## src/rtl/if_pc_sel_unit_pkg.sv

```systemverilog
// +----------------------------------------------------------------------------+
// | Package    : if_pkg                                                        |
// | Description: Shared widths, branch opcode default and fetch-state encoding |
// |              for the IF-stage PC sequencer.                                |
// | Revision   : 1.0                                                           |
// +----------------------------------------------------------------------------+
`default_nettype none

package if_pkg;

    localparam int          PC_W          = 32;
    localparam int          INSTR_BYTES   = 4;
    localparam logic [5:0]  BR_OPCODE_DEF = 6'b000100;

    typedef enum logic [1:0] {
        BOOT  = 2'd0,
        RUN   = 2'd1,
        HOLD  = 2'd2,
        REDIR = 2'd3
    } fetch_state_e;

endpackage

`default_nettype wire

```

## src/rtl/if_pc_sel_unit_if.sv

```systemverilog
// +----------------------------------------------------------------------------+
// | Interface  : if_pc_sel_unit_if                                             |
// | Description: Fetch-side bus between the PC sequencer (master) and the      |
// |              branch handler / IF-ID register (slave). IF_PERF_CNT_EN adds |
// |              the performance counter outputs.                              |
// | Revision   : 1.0                                                           |
// +----------------------------------------------------------------------------+
`default_nettype none

interface if_pc_sel_unit_if;
    import if_pkg::*;

    logic [31:0]     instr_IF;
    logic            br_prediction;
    logic            branch_hazard_stall;
    logic            load_use_stall;
    logic            flush;
    logic [PC_W-1:0] pc_IF;
    logic [PC_W-1:0] pc_plus4_IF;
    logic            IFID_write_en;
    logic            IFID_flush;
    logic            br_valid_ID;
    logic [PC_W-1:0] alt_pc_ID;
`ifdef IF_PERF_CNT_EN
    logic [31:0]     flush_cnt;
    logic [31:0]     stall_cnt;
`endif

    modport master (
        input  instr_IF, br_prediction, branch_hazard_stall, load_use_stall, flush,
`ifdef IF_PERF_CNT_EN
        output flush_cnt, stall_cnt,
`endif
        output pc_IF, pc_plus4_IF, IFID_write_en, IFID_flush, br_valid_ID, alt_pc_ID
    );

    modport slave (
        output instr_IF, br_prediction, branch_hazard_stall, load_use_stall, flush,
`ifdef IF_PERF_CNT_EN
        input  flush_cnt, stall_cnt,
`endif
        input  pc_IF, pc_plus4_IF, IFID_write_en, IFID_flush, br_valid_ID, alt_pc_ID
    );

endinterface

`default_nettype wire

```

## src/rtl/if_pc_sel_unit_brnch_target_calc.sv

```systemverilog
// +----------------------------------------------------------------------------+
// | Module     : if_brnch_target_calc                                          |
// | Description: Combinational conditional-branch detect and PC-relative       |
// |              target adder; kept standalone so a BTB can reuse it.          |
// | Revision   : 1.0                                                           |
// +----------------------------------------------------------------------------+
`default_nettype none

module if_brnch_target_calc
    import if_pkg::*;
#(
    parameter logic [5:0] BR_OPCODE = BR_OPCODE_DEF
) (
    input  wire logic            i_if_valid,
    input  wire logic [PC_W-1:0] i_pc,
    input  wire logic [31:0]     i_instr,
    output logic                 o_br,
    output logic [PC_W-1:0]      o_target
);

    logic [PC_W-1:0] w_offset;
    logic            w_unused;

    assign w_offset = {{14{i_instr[15]}}, i_instr[15:0], 2'b00};
    assign o_br     = i_if_valid && (i_instr[31:26] == BR_OPCODE);
    // Modulo-2^32 add: wrapping past the top of the address space is intended.
    assign o_target = i_pc + PC_W'(INSTR_BYTES) + w_offset;
    assign w_unused = &{1'b0, i_instr[25:16]};

endmodule

`default_nettype wire

```

## src/rtl/if_pc_sel_unit.sv

```systemverilog
// +----------------------------------------------------------------------------+
// | Module     : if_pc_sel_unit                                                |
// | Description: IF-stage PC sequencer: sequential / predicted / hold /        |
// |              mispredict-recovery next-PC select and IF/ID control.         |
// |              Optional macro IF_PERF_CNT_EN adds flush/stall counters.      |
// | Revision   : 1.0                                                           |
// +----------------------------------------------------------------------------+
`default_nettype none

module if_pc_sel_unit
    import if_pkg::*;
#(
    parameter logic [PC_W-1:0] PC_RESET_VEC = 32'h0000_0000,
    parameter logic [5:0]      BR_OPCODE    = BR_OPCODE_DEF
) (
    input  wire logic         clk,
    input  wire logic         rst,
    if_pc_sel_unit_if.master  bus
);

    fetch_state_e    r_state;
    fetch_state_e    w_state_nxt;
    logic [PC_W-1:0] r_pc;
    logic [PC_W-1:0] w_pc_nxt;
    logic [PC_W-1:0] w_pc_plus4;
    logic [PC_W-1:0] w_target;
    logic [PC_W-1:0] r_alt_pc;
    logic            r_br_valid;
    logic            w_if_valid;
    logic            w_br_if;
    logic            w_stall;
    logic            w_flush_eff;
    logic            w_write_en;

    assign w_if_valid  = (r_state != BOOT);
    assign w_pc_plus4  = r_pc + PC_W'(INSTR_BYTES);
    assign w_stall     = bus.branch_hazard_stall | bus.load_use_stall;
    assign w_flush_eff = bus.flush & r_br_valid;
    assign w_write_en  = !w_stall | w_flush_eff;

    if_brnch_target_calc #(
        .BR_OPCODE (BR_OPCODE)
    ) u_target_calc (
        .i_if_valid (w_if_valid),
        .i_pc       (r_pc),
        .i_instr    (bus.instr_IF),
        .o_br       (w_br_if),
        .o_target   (w_target)
    );

    // Recovery outranks stall so a mispredict can never be held off.
    always_comb begin
        w_pc_nxt    = w_pc_plus4;
        w_state_nxt = RUN;
        if (w_flush_eff) begin
            w_pc_nxt = r_alt_pc;
        end else if (w_stall) begin
            w_pc_nxt = r_pc;
        end else if (w_br_if && bus.br_prediction) begin
            w_pc_nxt = w_target;
        end
        if (r_state != BOOT) begin
            if (w_flush_eff) begin
                w_state_nxt = REDIR;
            end else if (w_stall) begin
                w_state_nxt = HOLD;
            end
        end
    end

    always_ff @(posedge clk or posedge rst) begin
        if (rst) begin
            r_state    <= BOOT;
            r_pc       <= PC_RESET_VEC;
            r_br_valid <= 1'b0;
            r_alt_pc   <= '0;
        end else begin
            r_state <= w_state_nxt;
            r_pc    <= w_pc_nxt;
            if (w_flush_eff) begin
                r_br_valid <= 1'b0;
                r_alt_pc   <= '0;
            end else if (w_write_en) begin
                r_br_valid <= w_br_if;
                // Record the path not taken so ID can redirect in one cycle.
                r_alt_pc   <= !w_br_if           ? '0 :
                              bus.br_prediction  ? w_pc_plus4 : w_target;
            end
        end
    end

    assign bus.pc_IF         = r_pc;
    assign bus.pc_plus4_IF   = w_pc_plus4;
    assign bus.IFID_write_en = rst | w_write_en;
    assign bus.IFID_flush    = w_flush_eff | (r_state == BOOT);
    assign bus.br_valid_ID   = r_br_valid;
    assign bus.alt_pc_ID     = r_alt_pc;

`ifdef IF_PERF_CNT_EN
    logic [31:0] r_flush_cnt;
    logic [31:0] r_stall_cnt;

    always_ff @(posedge clk or posedge rst) begin
        if (rst) begin
            r_flush_cnt <= '0;
            r_stall_cnt <= '0;
        end else begin
            if (w_flush_eff && (r_flush_cnt != 32'hFFFF_FFFF)) begin
                r_flush_cnt <= r_flush_cnt + 32'd1;
            end
            if ((r_state == HOLD) && (r_stall_cnt != 32'hFFFF_FFFF)) begin
                r_stall_cnt <= r_stall_cnt + 32'd1;
            end
        end
    end

    assign bus.flush_cnt = r_flush_cnt;
    assign bus.stall_cnt = r_stall_cnt;
`endif

`ifndef SYNTHESIS
    // The recovery cycle never holds a branch in ID, so a back-to-back flush cannot occur.
    a_no_flush_in_redir : assert property (@(posedge clk) disable iff (rst)
        (r_state == REDIR) |-> !r_br_valid);
`endif

endmodule

`default_nettype wire
```

## src/flat_wrapper.sv

```systemverilog
// flat-port wrapper written by rule: the top's interface ports become plain ports
module if_pc_sel_unit_flat import if_pkg::*;
#(
    parameter logic [PC_W-1:0] PC_RESET_VEC = 32'h0000_0000,
    parameter logic [5:0]      BR_OPCODE    = BR_OPCODE_DEF
)
  (clk, rst, bus_instr_IF, bus_br_prediction, bus_branch_hazard_stall, bus_load_use_stall, bus_flush, bus_pc_IF, bus_pc_plus4_IF, bus_IFID_write_en, bus_IFID_flush, bus_br_valid_ID, bus_alt_pc_ID);
  if_pc_sel_unit_if bus_i ();
  input  wire logic clk;
  input  wire logic rst;
  input wire logic [$bits(bus_i.instr_IF)-1:0] bus_instr_IF;
  input wire logic [$bits(bus_i.br_prediction)-1:0] bus_br_prediction;
  input wire logic [$bits(bus_i.branch_hazard_stall)-1:0] bus_branch_hazard_stall;
  input wire logic [$bits(bus_i.load_use_stall)-1:0] bus_load_use_stall;
  input wire logic [$bits(bus_i.flush)-1:0] bus_flush;
  output wire logic [$bits(bus_i.pc_IF)-1:0] bus_pc_IF;
  output wire logic [$bits(bus_i.pc_plus4_IF)-1:0] bus_pc_plus4_IF;
  output wire logic [$bits(bus_i.IFID_write_en)-1:0] bus_IFID_write_en;
  output wire logic [$bits(bus_i.IFID_flush)-1:0] bus_IFID_flush;
  output wire logic [$bits(bus_i.br_valid_ID)-1:0] bus_br_valid_ID;
  output wire logic [$bits(bus_i.alt_pc_ID)-1:0] bus_alt_pc_ID;
  assign bus_i.instr_IF = bus_instr_IF;
  assign bus_i.br_prediction = bus_br_prediction;
  assign bus_i.branch_hazard_stall = bus_branch_hazard_stall;
  assign bus_i.load_use_stall = bus_load_use_stall;
  assign bus_i.flush = bus_flush;
  assign bus_pc_IF = bus_i.pc_IF;
  assign bus_pc_plus4_IF = bus_i.pc_plus4_IF;
  assign bus_IFID_write_en = bus_i.IFID_write_en;
  assign bus_IFID_flush = bus_i.IFID_flush;
  assign bus_br_valid_ID = bus_i.br_valid_ID;
  assign bus_alt_pc_ID = bus_i.alt_pc_ID;
  if_pc_sel_unit #(.PC_RESET_VEC(PC_RESET_VEC), .BR_OPCODE(BR_OPCODE)) u_core (.clk(clk), .rst(rst), .bus(bus_i));
endmodule
```

## config.mk

```make
export PLATFORM = asap7
export DESIGN_NAME = if_pc_sel_unit_flat
export DESIGN_NICKNAME = d
export VERILOG_FILES = /design/src/rtl/if_pc_sel_unit_pkg.sv /design/src/rtl/if_pc_sel_unit_if.sv /design/src/rtl/if_pc_sel_unit_brnch_target_calc.sv /design/src/rtl/if_pc_sel_unit.sv /design/src/flat_wrapper.sv
export SDC_FILE = /design/constraint.sdc
export NUM_CORES = 1
export LEC_CHECK = 0
export ABC_CLOCK_PERIOD_IN_PS = 1040
export BUFFER_PORTS_ARGS = -buffer_cell BUFx2_ASAP7_75t_R
export CAP_MARGIN = 15
export CORE_MARGIN = 1
export CORE_UTILIZATION = 55
export CORNER = BC
export DETAILED_ROUTE_END_ITERATION = 10
export PLACE_DENSITY = 0.79
export SETUP_SLACK_MARGIN = 5.0
export SYNTH_ARGS = -nofsm -noshare
export SYNTH_HDL_FRONTEND = slang
export SYNTH_SLANG_ARGS = --single-unit
```

## constraint.sdc

```tcl
# times in ps, capacitances in fF
create_clock -name clk -period 1040 [get_ports clk]
set_input_delay 208 -clock clk [delete_from_list [all_inputs] [get_ports clk]]
set_output_delay 208 -clock clk [all_outputs]
set_load 0.5 [all_outputs]
```

==> results of run 1 <==
==> area by class of cell <==
cell class	count	area [sq um]
Fill cell	1155	75.5
Multi-Input combinational cell	653	75.0
Sequential cell	67	25.4
Timing Repair Buffer	128	9.54
Inverter	106	4.77
Tap cell	104	3.03
Tie cell	67	2.93
Clock buffer	12	1.46
Clock inverter	3	0.248
==> worst paths after layout <==
path	cells after the start	start	slack (ps)	endpoint
worst max-delay path	7	u_core.bus.pc_IF[2]	457	bus_pc_plus4_IF[31]
worst min-delay path	1	u_core.bus.br_valid_ID	40	u_core.bus.br_valid_ID
worst max register to register	12	u_core.bus.pc_IF[2]	592	u_core.bus.alt_pc_ID[21]
worst min register to register	1	u_core.bus.br_valid_ID	40	u_core.bus.br_valid_ID
max in group asynchronous	2	rst	778	u_core.bus.alt_pc_ID[14]
min in group asynchronous	2	rst	208	u_core.bus.alt_pc_ID[4]
==> critical path, stage by stage (launching register included) <==
cell,delay [ps]
DFFASRHQNx1,68
OR5x1,74
OR2x2,45
OR4x1,44
NOR3x2,20
AND2x2,23
XNOR2x2,28
BUFx2,14
==> where the power goes <==
group	total, mW	internal (mW)	switching [mW]	leakage (nW)
Sequential	0.118	0.0848	0.0336	6.94
Clock	0.0741	0.0365	0.0376	1.36
Combinational	0.359	0.187	0.172	63.6
Total	0.551	0.308	0.243	71.9
==> through the flow <==
| stage | cells | hold WS, ps | utilization | instance area, sq um | setup slack (ps) |
|---|---|---|---|---|---|
| final | 1140 | 39.6 | 0.619 | 122 | 457 |
| after global routing | 1140 | 41.0 | 0.619 | 122 | 447 |
| after CTS | 1138 | 39.3 | 0.617 | 122 | 438 |
| after detailed placement | 1123 | 38.7 | 0.608 | 120 | 438 |
| after global placement | 1123 | 38.4 | 0.608 | 120 | 442 |
| after floorplan | 952 | 37.1 | - | 113 | 519 |
==> state kept, by name (all words and copies together), names as in the netlist <==
signal	flops
u_core.bus.alt_pc_ID	32
u_core.bus.br_valid_ID	1
u_core.bus.pc_IF	32
u_core.r_state	2
==> routing by layer <==
metal | share of wire | up-vias | GRT usage | wire [um]
M5 | 0.025 | 2 | 0.0288 | 69
M2 | 0.36 | 5106 | 0.292 | 975
M4 | 0.13 | 77 | 0.0369 | 364
M7 | 0 | - | 0 | 0
M1 | - | 3389 | - | -
M3 | 0.49 | 719 | 0.255 | 1330
M6 | 0 | 0 | 0 | 0
==> cells by family (layout without fill, tap and decap cells) <==
group / Yosys count / after routing
AND/OR/NAND/NOR: 302 / 302
buffers and inverters: 165 / 249
AO/OA/AOI/OAI: 267 / 267
flip-flops: 67 / 67
adder cells (fa/ha/maj): 6 / 6
other: 1 / 67
XOR/XNOR: 78 / 78
==> Yosys cell counts (8+ instances only) <==
| library cell | n |
|---|---|
| BUFx3 | 9 |
| AO32x1 | 35 |
| OR4x1 | 23 |
| DFFASRHQNx1 | 67 |
| AND4x1 | 15 |
| OAI22x1 | 19 |
| OR3x1 | 42 |
| BUFx2 | 46 |
| AO221x1 | 8 |
| AND3x1 | 35 |
| OA21x2 | 29 |
| OR2x2 | 33 |
| AO21x1 | 73 |
| NAND2x1 | 52 |
| INVx2 | 8 |
| OA222x2 | 12 |
| NOR2x1 | 32 |
| OA211x2 | 11 |
| NOR3x1 | 12 |
| AOI22x1 | 8 |
| AOI21x1 | 15 |
| AND2x2 | 40 |
| XNOR2x2 | 68 |
| INVx1 | 98 |
| OAI21x1 | 21 |
==> flow_metrics.env, run 1 <==
export IMPL_dr_pass1_iters=4
export IMPL_n_antenna_cell=0
export IMPL_max_freq_mhz=1710
export IMPL_p_leak_nw=71.9
export IMPL_totalPowerFinal_mw=0.551
export IMPL_place_congestion=0.609
export IMPL_via_count=9293
export IMPL_io_pins=137
export IMPL_critPathMaxFanout=16
export IMPL_cts_root_buf="BUFx4"
export IMPL_ys_flop_type="DFFASRHQNx1"
export IMPL_min_period_ps=583
export IMPL_synth_compound_area_frac=0.299
export IMPL_hold_violations=0
export IMPL_min_period_over_period=0.561
export IMPL_yosys_area_share_simple=0.261
export IMPL_postCtsHoldBufs=0
export IMPL_drtAntennaViolNets=0
export IMPL_clkSinkCount=67
export IMPL_synth_adder_area_share=0.00849
export IMPL_final_common_cell="BUFx2"
export IMPL_grt_pass1_wl_mm=4.28
export IMPL_drv_slew=0
export IMPL_dieArea_sq_um=260
export IMPL_powerDensity_mw_per_mm2=4500
export IMPL_ys_ff_latch=67
export IMPL_cts_htree_levels=3
export IMPL_cts_resized_gates=0
export IMPL_die_h_um=16.1
export IMPL_drive_above_1_share=0.369
export IMPL_die_x_um=16.1
export IMPL_cts_tree="built"
export IMPL_ys_warn_count=1
export IMPL_grt_pass1_vias=8421
export IMPL_synth_largest_area_cell="DFFASRHQNx1"
export IMPL_synth_top_area_frac=0.231
export IMPL_syn_cell_area_sq_um=110
export IMPL_endpoint_kind="primary output"
export IMPL_critPathLaunchType="register"
export IMPL_clkLatencyLatePin_ps=49
export IMPL_core_area_sq_um=198
export IMPL_cp_data_arrival_time_ps=375
export IMPL_layout_common_cells="BUFx2, INVx1, AO21x1"
export IMPL_netlist_instances=886
export IMPL_io_buffers=126
export IMPL_fin_skew_ps=3.73
export IMPL_avgRoutedWirePerCell_um=2.40
export IMPL_start_util=0.555
export IMPL_grt_start_max_net_pins=68
export IMPL_status="finished clean"
export IMPL_grt_overflow=0
export IMPL_numCtsBuffers=9
export IMPL_num_rows=52
export IMPL_max_cap_violations=0
export IMPL_crit_required_ps=832
export IMPL_routed_wirelength_mm=2.74
export IMPL_area_growth_pct=11.4
export IMPL_crit_type="reg -> out"
export IMPL_clkTransAtPathRegs_ps=17
export IMPL_synth_area_leaders="DFFASRHQNx1, XNOR2x2, AO21x1"
export IMPL_cts_path_max_buffers=2
export IMPL_fin_tns_setup_ps=0
export IMPL_postCtsSetupBuffers=0
export IMPL_synth_comb_area_leader="compound AO/OA/AOI/OAI gates"
export IMPL_grt_setup_unrepaired="false"
export IMPL_grt_usage=0.126
export IMPL_yosysUniqueCellTypes=50
export IMPL_dp_hpwl_mm=1.98
export IMPL_worst_pin_slew_ps=246
export IMPL_post_route_drc_count=0
export IMPL_vias_per_cell=8.15
export IMPL_async_flop_share=1.00
export IMPL_synth_area_per_cell_sq_um=0.124
export IMPL_hp_class="reg -> reg"
export IMPL_vdd_drop_max_uv=1610
export IMPL_first_iter_violations=270
export IMPL_layout_nets=1072
export IMPL_setup_violations_final=0
export IMPL_yosysSeqAreaShare=0.231
export IMPL_relSlewSlack=0.231
export IMPL_synth_xor_area_frac=0.114
(Power assumes the default switching activity.)
==> inputs of run 2 (changes only) <==
--- a/config.mk
+++ b/config.mk
@@ -5,14 +5,14 @@
 export SDC_FILE = /design/constraint.sdc
 export NUM_CORES = 1
 export LEC_CHECK = 0
-export ABC_CLOCK_PERIOD_IN_PS = 1040
+export ABC_CLOCK_PERIOD_IN_PS = 520
 export BUFFER_PORTS_ARGS = -buffer_cell BUFx2_ASAP7_75t_R
 export CAP_MARGIN = 15
 export CORE_MARGIN = 1
-export CORE_UTILIZATION = 55
+export CORE_UTILIZATION = 53
 export CORNER = BC
 export DETAILED_ROUTE_END_ITERATION = 10
-export PLACE_DENSITY = 0.79
+export PLACE_DENSITY = 0.8
 export SETUP_SLACK_MARGIN = 5.0
 export SYNTH_ARGS = -nofsm -noshare
 export SYNTH_HDL_FRONTEND = slang
==> constraint.sdc (replaced) <==
# times in ps, capacitances in fF
create_clock -name clk -period 520 [get_ports clk]
set_input_delay 104 -clock clk [delete_from_list [all_inputs] [get_ports clk]]
set_output_delay 104 -clock clk [all_outputs]
set_load 0.5 [all_outputs]
==> flow_metrics.env, run 2 (synthesis results as in run 1) <==
export IMPL_drv_slew=0
export IMPL_io_buffers=126
export IMPL_die_h_um=16.4
export IMPL_drtAntennaViolNets=0
export IMPL_cts_root_buf="BUFx4"
export IMPL_fin_skew_ps=4.39
export IMPL_worst_pin_slew_ps=258
export IMPL_critPathLaunchType="register"
export IMPL_finalWorstSetupSlack_ps=36.8
export IMPL_rr_worst_depth=10
export IMPL_avgRoutedWirePerCell_um=2.41
export IMPL_powerDensity_mw_per_mm2=9080
export IMPL_numCtsBuffers=9
export IMPL_grt_start_max_net_pins=68
export IMPL_die_x_um=16.4
export IMPL_drive_above_1_share=0.371
export IMPL_layout_nets=1074
export IMPL_core_area_sq_um=206
export IMPL_grt_setup_unrepaired="false"
export IMPL_grt_pass1_vias=8324
export IMPL_first_iter_violations=284
export IMPL_fin_tns_setup_ps=0
export IMPL_hold_violations=0
export IMPL_max_freq_mhz=2070
export IMPL_status="finished clean"
export IMPL_setup_violations_final=0
export IMPL_dp_hpwl_mm=1.98
export IMPL_min_period_over_period=0.929
export IMPL_pwr_share_clk=0.144
export IMPL_post_route_drc_count=0
export IMPL_crit_type="reg -> out"
export IMPL_grt_overflow=0
export IMPL_start_util=0.535
export IMPL_postCtsSetupBuffers=0
export IMPL_grt_pass1_wl_mm=4.26
export IMPL_critPathMaxFanout=16
export IMPL_cts_tree="built"
export IMPL_layout_common_cells="BUFx2, INVx1, AO21x1"
export IMPL_clkLatencyLatePin_ps=50
export IMPL_clkSinkCount=67
export IMPL_grt_usage=0.123
export IMPL_dr_pass1_iters=4
export IMPL_p_sw_frac=0.441
export IMPL_dieArea_sq_um=269
export IMPL_postCtsHoldBufs=0
export IMPL_relSlewSlack=0.194
export IMPL_p_leak_nw=72.2
export IMPL_cts_path_max_buffers=2
export IMPL_dp_slack_ps=60.4
export IMPL_cts_resized_gates=0
export IMPL_num_rows=53
export IMPL_min_period_ps=483
export IMPL_vdd_drop_max_uv=2960
export IMPL_max_cap_violations=0
export IMPL_intPower_mw=0.623
export IMPL_critPathLaunch="u_core.bus.pc_IF[2]"
export IMPL_crit_required_ps=416
export IMPL_routed_wirelength_mm=2.76
export IMPL_via_count=9497
export IMPL_io_pins=137
export IMPL_pwr_share_seq=0.212
export IMPL_clkTransAtPathRegs_ps=18
export IMPL_area_growth_pct=11.7
export IMPL_hp_class="reg -> reg"
export IMPL_min_from="u_core.bus.br_valid_ID"
export IMPL_holdPathStages=1
export IMPL_vias_per_cell=8.29
export IMPL_place_congestion=0.593
export IMPL_final_common_cell="BUFx2"
export IMPL_cts_htree_levels=3
export IMPL_n_antenna_cell=0
export IMPL_pwr_share_comb=0.644
export IMPL_r2r_start="u_core.bus.pc_IF[2]"
export IMPL_p_sw_mw=0.491
export IMPL_endpoint_kind="primary output"
export IMPL_cp_data_arrival_time_ps=379
[run 2: final cells by class]
class	count	area [sq um]
clock inverter	4	0.350
inverter	106	4.77
timing repair buffer	130	9.54
clock buffer	12	1.56
sequential	67	25.4
fill	1172	82.9
tap	106	3.09
multi-input combinational	653	75.0
tie	67	2.93
[run 2: path summary, 6_finish.rpt]
path | to | slack (ps)
max in group asynchronous | u_core.bus.alt_pc_ID[27] | 361
min | u_core.bus.br_valid_ID | 40
max | bus_pc_plus4_IF[31] | 37
min reg2reg | u_core.bus.br_valid_ID | 40
min in group asynchronous | u_core.bus.alt_pc_ID[4] | 98
max reg2reg | u_core.bus.alt_pc_ID[21] | 72
[run 2: critical path: stages (launching register included)]
cell and delay, ps:
DFFASRHQNx1 68, OR5x1 76, OR2x2 46, OR4x1 43, NOR3x2 20, AND2x2 23
XNOR2x2 27, BUFx2 14
[run 2: power by group through the flow]
| stage | logic (mW) | clock network (mW) | registers [mW] |
|---|---|---|---|
| floorplan | 0.648 | 0 | 0.197 |
| finish | 0.717 | 0.161 | 0.236 |
| detailed placement | 0.711 | 0 | 0.239 |
| CTS | 0.713 | 0.162 | 0.235 |
| global route | 0.744 | 0.168 | 0.240 |
| global placement | 0.707 | 0 | 0.239 |
[run 2: layer usage]
| layer | GRT usage | routed length, um | vias up | share of wire |
|---|---|---|---|---|
| M2 | 0.295 | 960 | 5233 | 0.35 |
| M7 | 0 | 0 | - | 0 |
| M3 | 0.251 | 1370 | 779 | 0.50 |
| M5 | 0.0279 | 75 | 0 | 0.027 |
| M4 | 0.0276 | 358 | 91 | 0.13 |
| M6 | 0 | 0 | 0 | 0 |
| M1 | - | - | 3394 | - |
[run 2: stage by stage]
step / cells / hold WS, ps / util / power, mW / instance area (sq um)
floorplan: 952 / 37.1 / - / 0.845 / 113
finish: 1145 / 40.2 / 0.597 / 1.11 / 123
global route: 1145 / 41.0 / 0.597 / 1.15 / 123
detailed placement: 1129 / 39.5 / 0.588 / 0.950 / 121
global placement: 1129 / 38.5 / 0.588 / 0.946 / 121
CTS: 1145 / 40.1 / 0.597 / 1.11 / 123
==> inputs of run 3 (changes only) <==
--- a/config.mk
+++ b/config.mk
@@ -8,11 +8,10 @@
 export ABC_CLOCK_PERIOD_IN_PS = 520
 export BUFFER_PORTS_ARGS = -buffer_cell BUFx2_ASAP7_75t_R
 export CAP_MARGIN = 15
-export CORE_MARGIN = 1
-export CORE_UTILIZATION = 53
+export CORE_MARGIN = 1.2
+export CORE_UTILIZATION = 35
 export CORNER = BC
 export DETAILED_ROUTE_END_ITERATION = 10
-export PLACE_DENSITY = 0.8
 export SETUP_SLACK_MARGIN = 5.0
 export SYNTH_ARGS = -nofsm -noshare
 export SYNTH_HDL_FRONTEND = slang
==> flow_metrics.env, run 3 (synthesis results as in run 1) <==
export IMPL_layout_common_cells="BUFx2, INVx1, AO21x1"
export IMPL_max_cap_violations=0
export IMPL_wl_m3_mm=1.57
export IMPL_totalPowerFinal_mw=1.12
export IMPL_vdd_drop_max_uv=2430
export IMPL_drtAntennaViolNets=0
export IMPL_grt_pass1_wl_mm=4.74
export IMPL_pwr_share_comb=0.647
export IMPL_powerDensity_mw_per_mm2=9040
export IMPL_cts_resized_gates=0
export IMPL_num_rows=65
export IMPL_grt_usage=0.0922
export IMPL_drive_above_1_share=0.372
export IMPL_vias_per_cell=7.90
export IMPL_routed_wirelength_mm=3.17
export IMPL_io_buffers=126
export IMPL_clkLatencyLatePin_ps=50
export IMPL_cts_root_buf="BUFx4"
export IMPL_multi_input_area_sq_um=75.0
export IMPL_status="finished clean"
export IMPL_wl_m2_mm=1.24
export IMPL_worst_pin_slew_ps=259
export IMPL_p_sw_mw=0.502
export IMPL_final_common_cell="BUFx2"
export IMPL_avgRoutedWirePerCell_um=2.71
export IMPL_core_area_sq_um=310
export IMPL_fillers=1689
export IMPL_drv_slew=0
export IMPL_critPathMaxFanout=13
export IMPL_die_x_um=20.1
export IMPL_grt_pass1_vias=8274
export IMPL_max_freq_mhz=2170
export IMPL_numCtsBuffers=9
export IMPL_io_pins=137
export IMPL_dp_slack_ps=56.7
export IMPL_fin_skew_ps=5.12
export IMPL_setup_violations_final=0
export IMPL_intPower_mw=0.617
export IMPL_clkTransAtPathRegs_ps=22
export IMPL_grt_overflow=0
export IMPL_n_antenna_cell=0
export IMPL_grt_setup_unrepaired="false"
export IMPL_cts_path_max_buffers=2
export IMPL_regArea_sq_um=25.4
export IMPL_p_sw_frac=0.449
export IMPL_first_iter_violations=280
export IMPL_cp_data_arrival_time_ps=356
export IMPL_finalWorstSetupSlack_ps=59.6
export IMPL_area_growth_pct=12.6
export IMPL_postCtsSetupBuffers=0
export IMPL_pwr_share_seq=0.210
export IMPL_post_route_drc_count=0
export IMPL_crit_required_ps=416
export IMPL_fin_tns_setup_ps=0
export IMPL_p_leak_nw=72.5
export IMPL_hold_violations=0
export IMPL_grt_start_max_net_pins=68
export IMPL_dr_pass1_iters=4
export IMPL_relSlewSlack=0.189
export IMPL_dieArea_sq_um=405
export IMPL_critPathLaunchType="register"
export IMPL_route_m4_wl_um=286
export IMPL_min_period_ps=460
export IMPL_via_count=9252
export IMPL_place_congestion=0.573
export IMPL_clkSinkCount=67
export IMPL_layout_nets=1076
export IMPL_cts_htree_levels=3
export IMPL_endpoint_kind="primary output"
export IMPL_dp_hpwl_mm=2.31
export IMPL_postCtsHoldBufs=0
export IMPL_min_period_over_period=0.885
export IMPL_crit_type="reg -> out"
export IMPL_start_util=0.355
export IMPL_pwr_share_clk=0.144
export IMPL_hp_class="reg -> reg"
export IMPL_die_h_um=20.1
export IMPL_cts_tree="built"
## run 3: layer usage
layer,track usage,share of wire,vias up
M7,0,0,-
M6,0,0,0
M5,0.0158,0.025,0
M4,0.0245,0.090,79
M3,0.187,0.49,551
M2,0.219,0.39,5224
M1,-,-,3398
## run 3: final timing paths
kind / start / endpoint / slack [ps] / cells past startpoint
max in group asynchronous: rst / u_core.bus.alt_pc_ID[23] / 352 / 2
min in group asynchronous: rst / u_core.bus.alt_pc_ID[5] / 104 / 2
setup reg to reg: u_core.bus.pc_IF[2] / u_core.bus.alt_pc_ID[17] / 73 / 12
hold reg to reg: u_core.bus.br_valid_ID / u_core.bus.br_valid_ID / 39 / 1
setup / recovery: u_core.bus.pc_IF[2] / bus_pc_plus4_IF[31] / 60 / 7
hold / removal: u_core.bus.br_valid_ID / u_core.bus.br_valid_ID / 39 / 1
## run 3: power groups by stage
| stage | clock network (mW) | logic [mW] | registers, mW |
|---|---|---|---|
| after CTS | 0.164 | 0.725 | 0.234 |
| after global placement | 0 | 0.721 | 0.238 |
| after global routing | 0.169 | 0.756 | 0.238 |
| after detailed placement | 0 | 0.723 | 0.238 |
| after floorplan | 0 | 0.648 | 0.197 |
| final | 0.161 | 0.724 | 0.235 |
## run 3: worst max-delay path: stages, from the launching register on
cell	delay, ps
DFFASRHQNx1	69
OR5x1	56
OR2x2	40
OR4x1	45
NOR3x2	20
AND2x2	24
XNOR2x2	28
BUFx2	14
## run 3: per-stage QoR
step / cells / utilization / hold slack, ps / instance area (sq um)
final: 1171 / 0.399 / 38.8 / 124
after detailed placement: 1155 / 0.393 / 38.7 / 122
after global placement: 1155 / 0.393 / 38.2 / 122
after CTS: 1171 / 0.399 / 39.0 / 124
after global routing: 1171 / 0.399 / 39.6 / 124
after floorplan: 952 / - / 37.1 / 113
## run 3: cell type report
class / count / share of cell area
Timing Repair Buffer: 132 / 0.0785
Clock buffer: 11 / 0.0112
Sequential cell: 67 / 0.205
Clock inverter: 5 / 0.00554
Inverter: 106 / 0.0385
Tap cell: 130 / 0.0306
Tie cell: 67 / 0.0237
Multi-Input combinational cell: 653 / 0.607
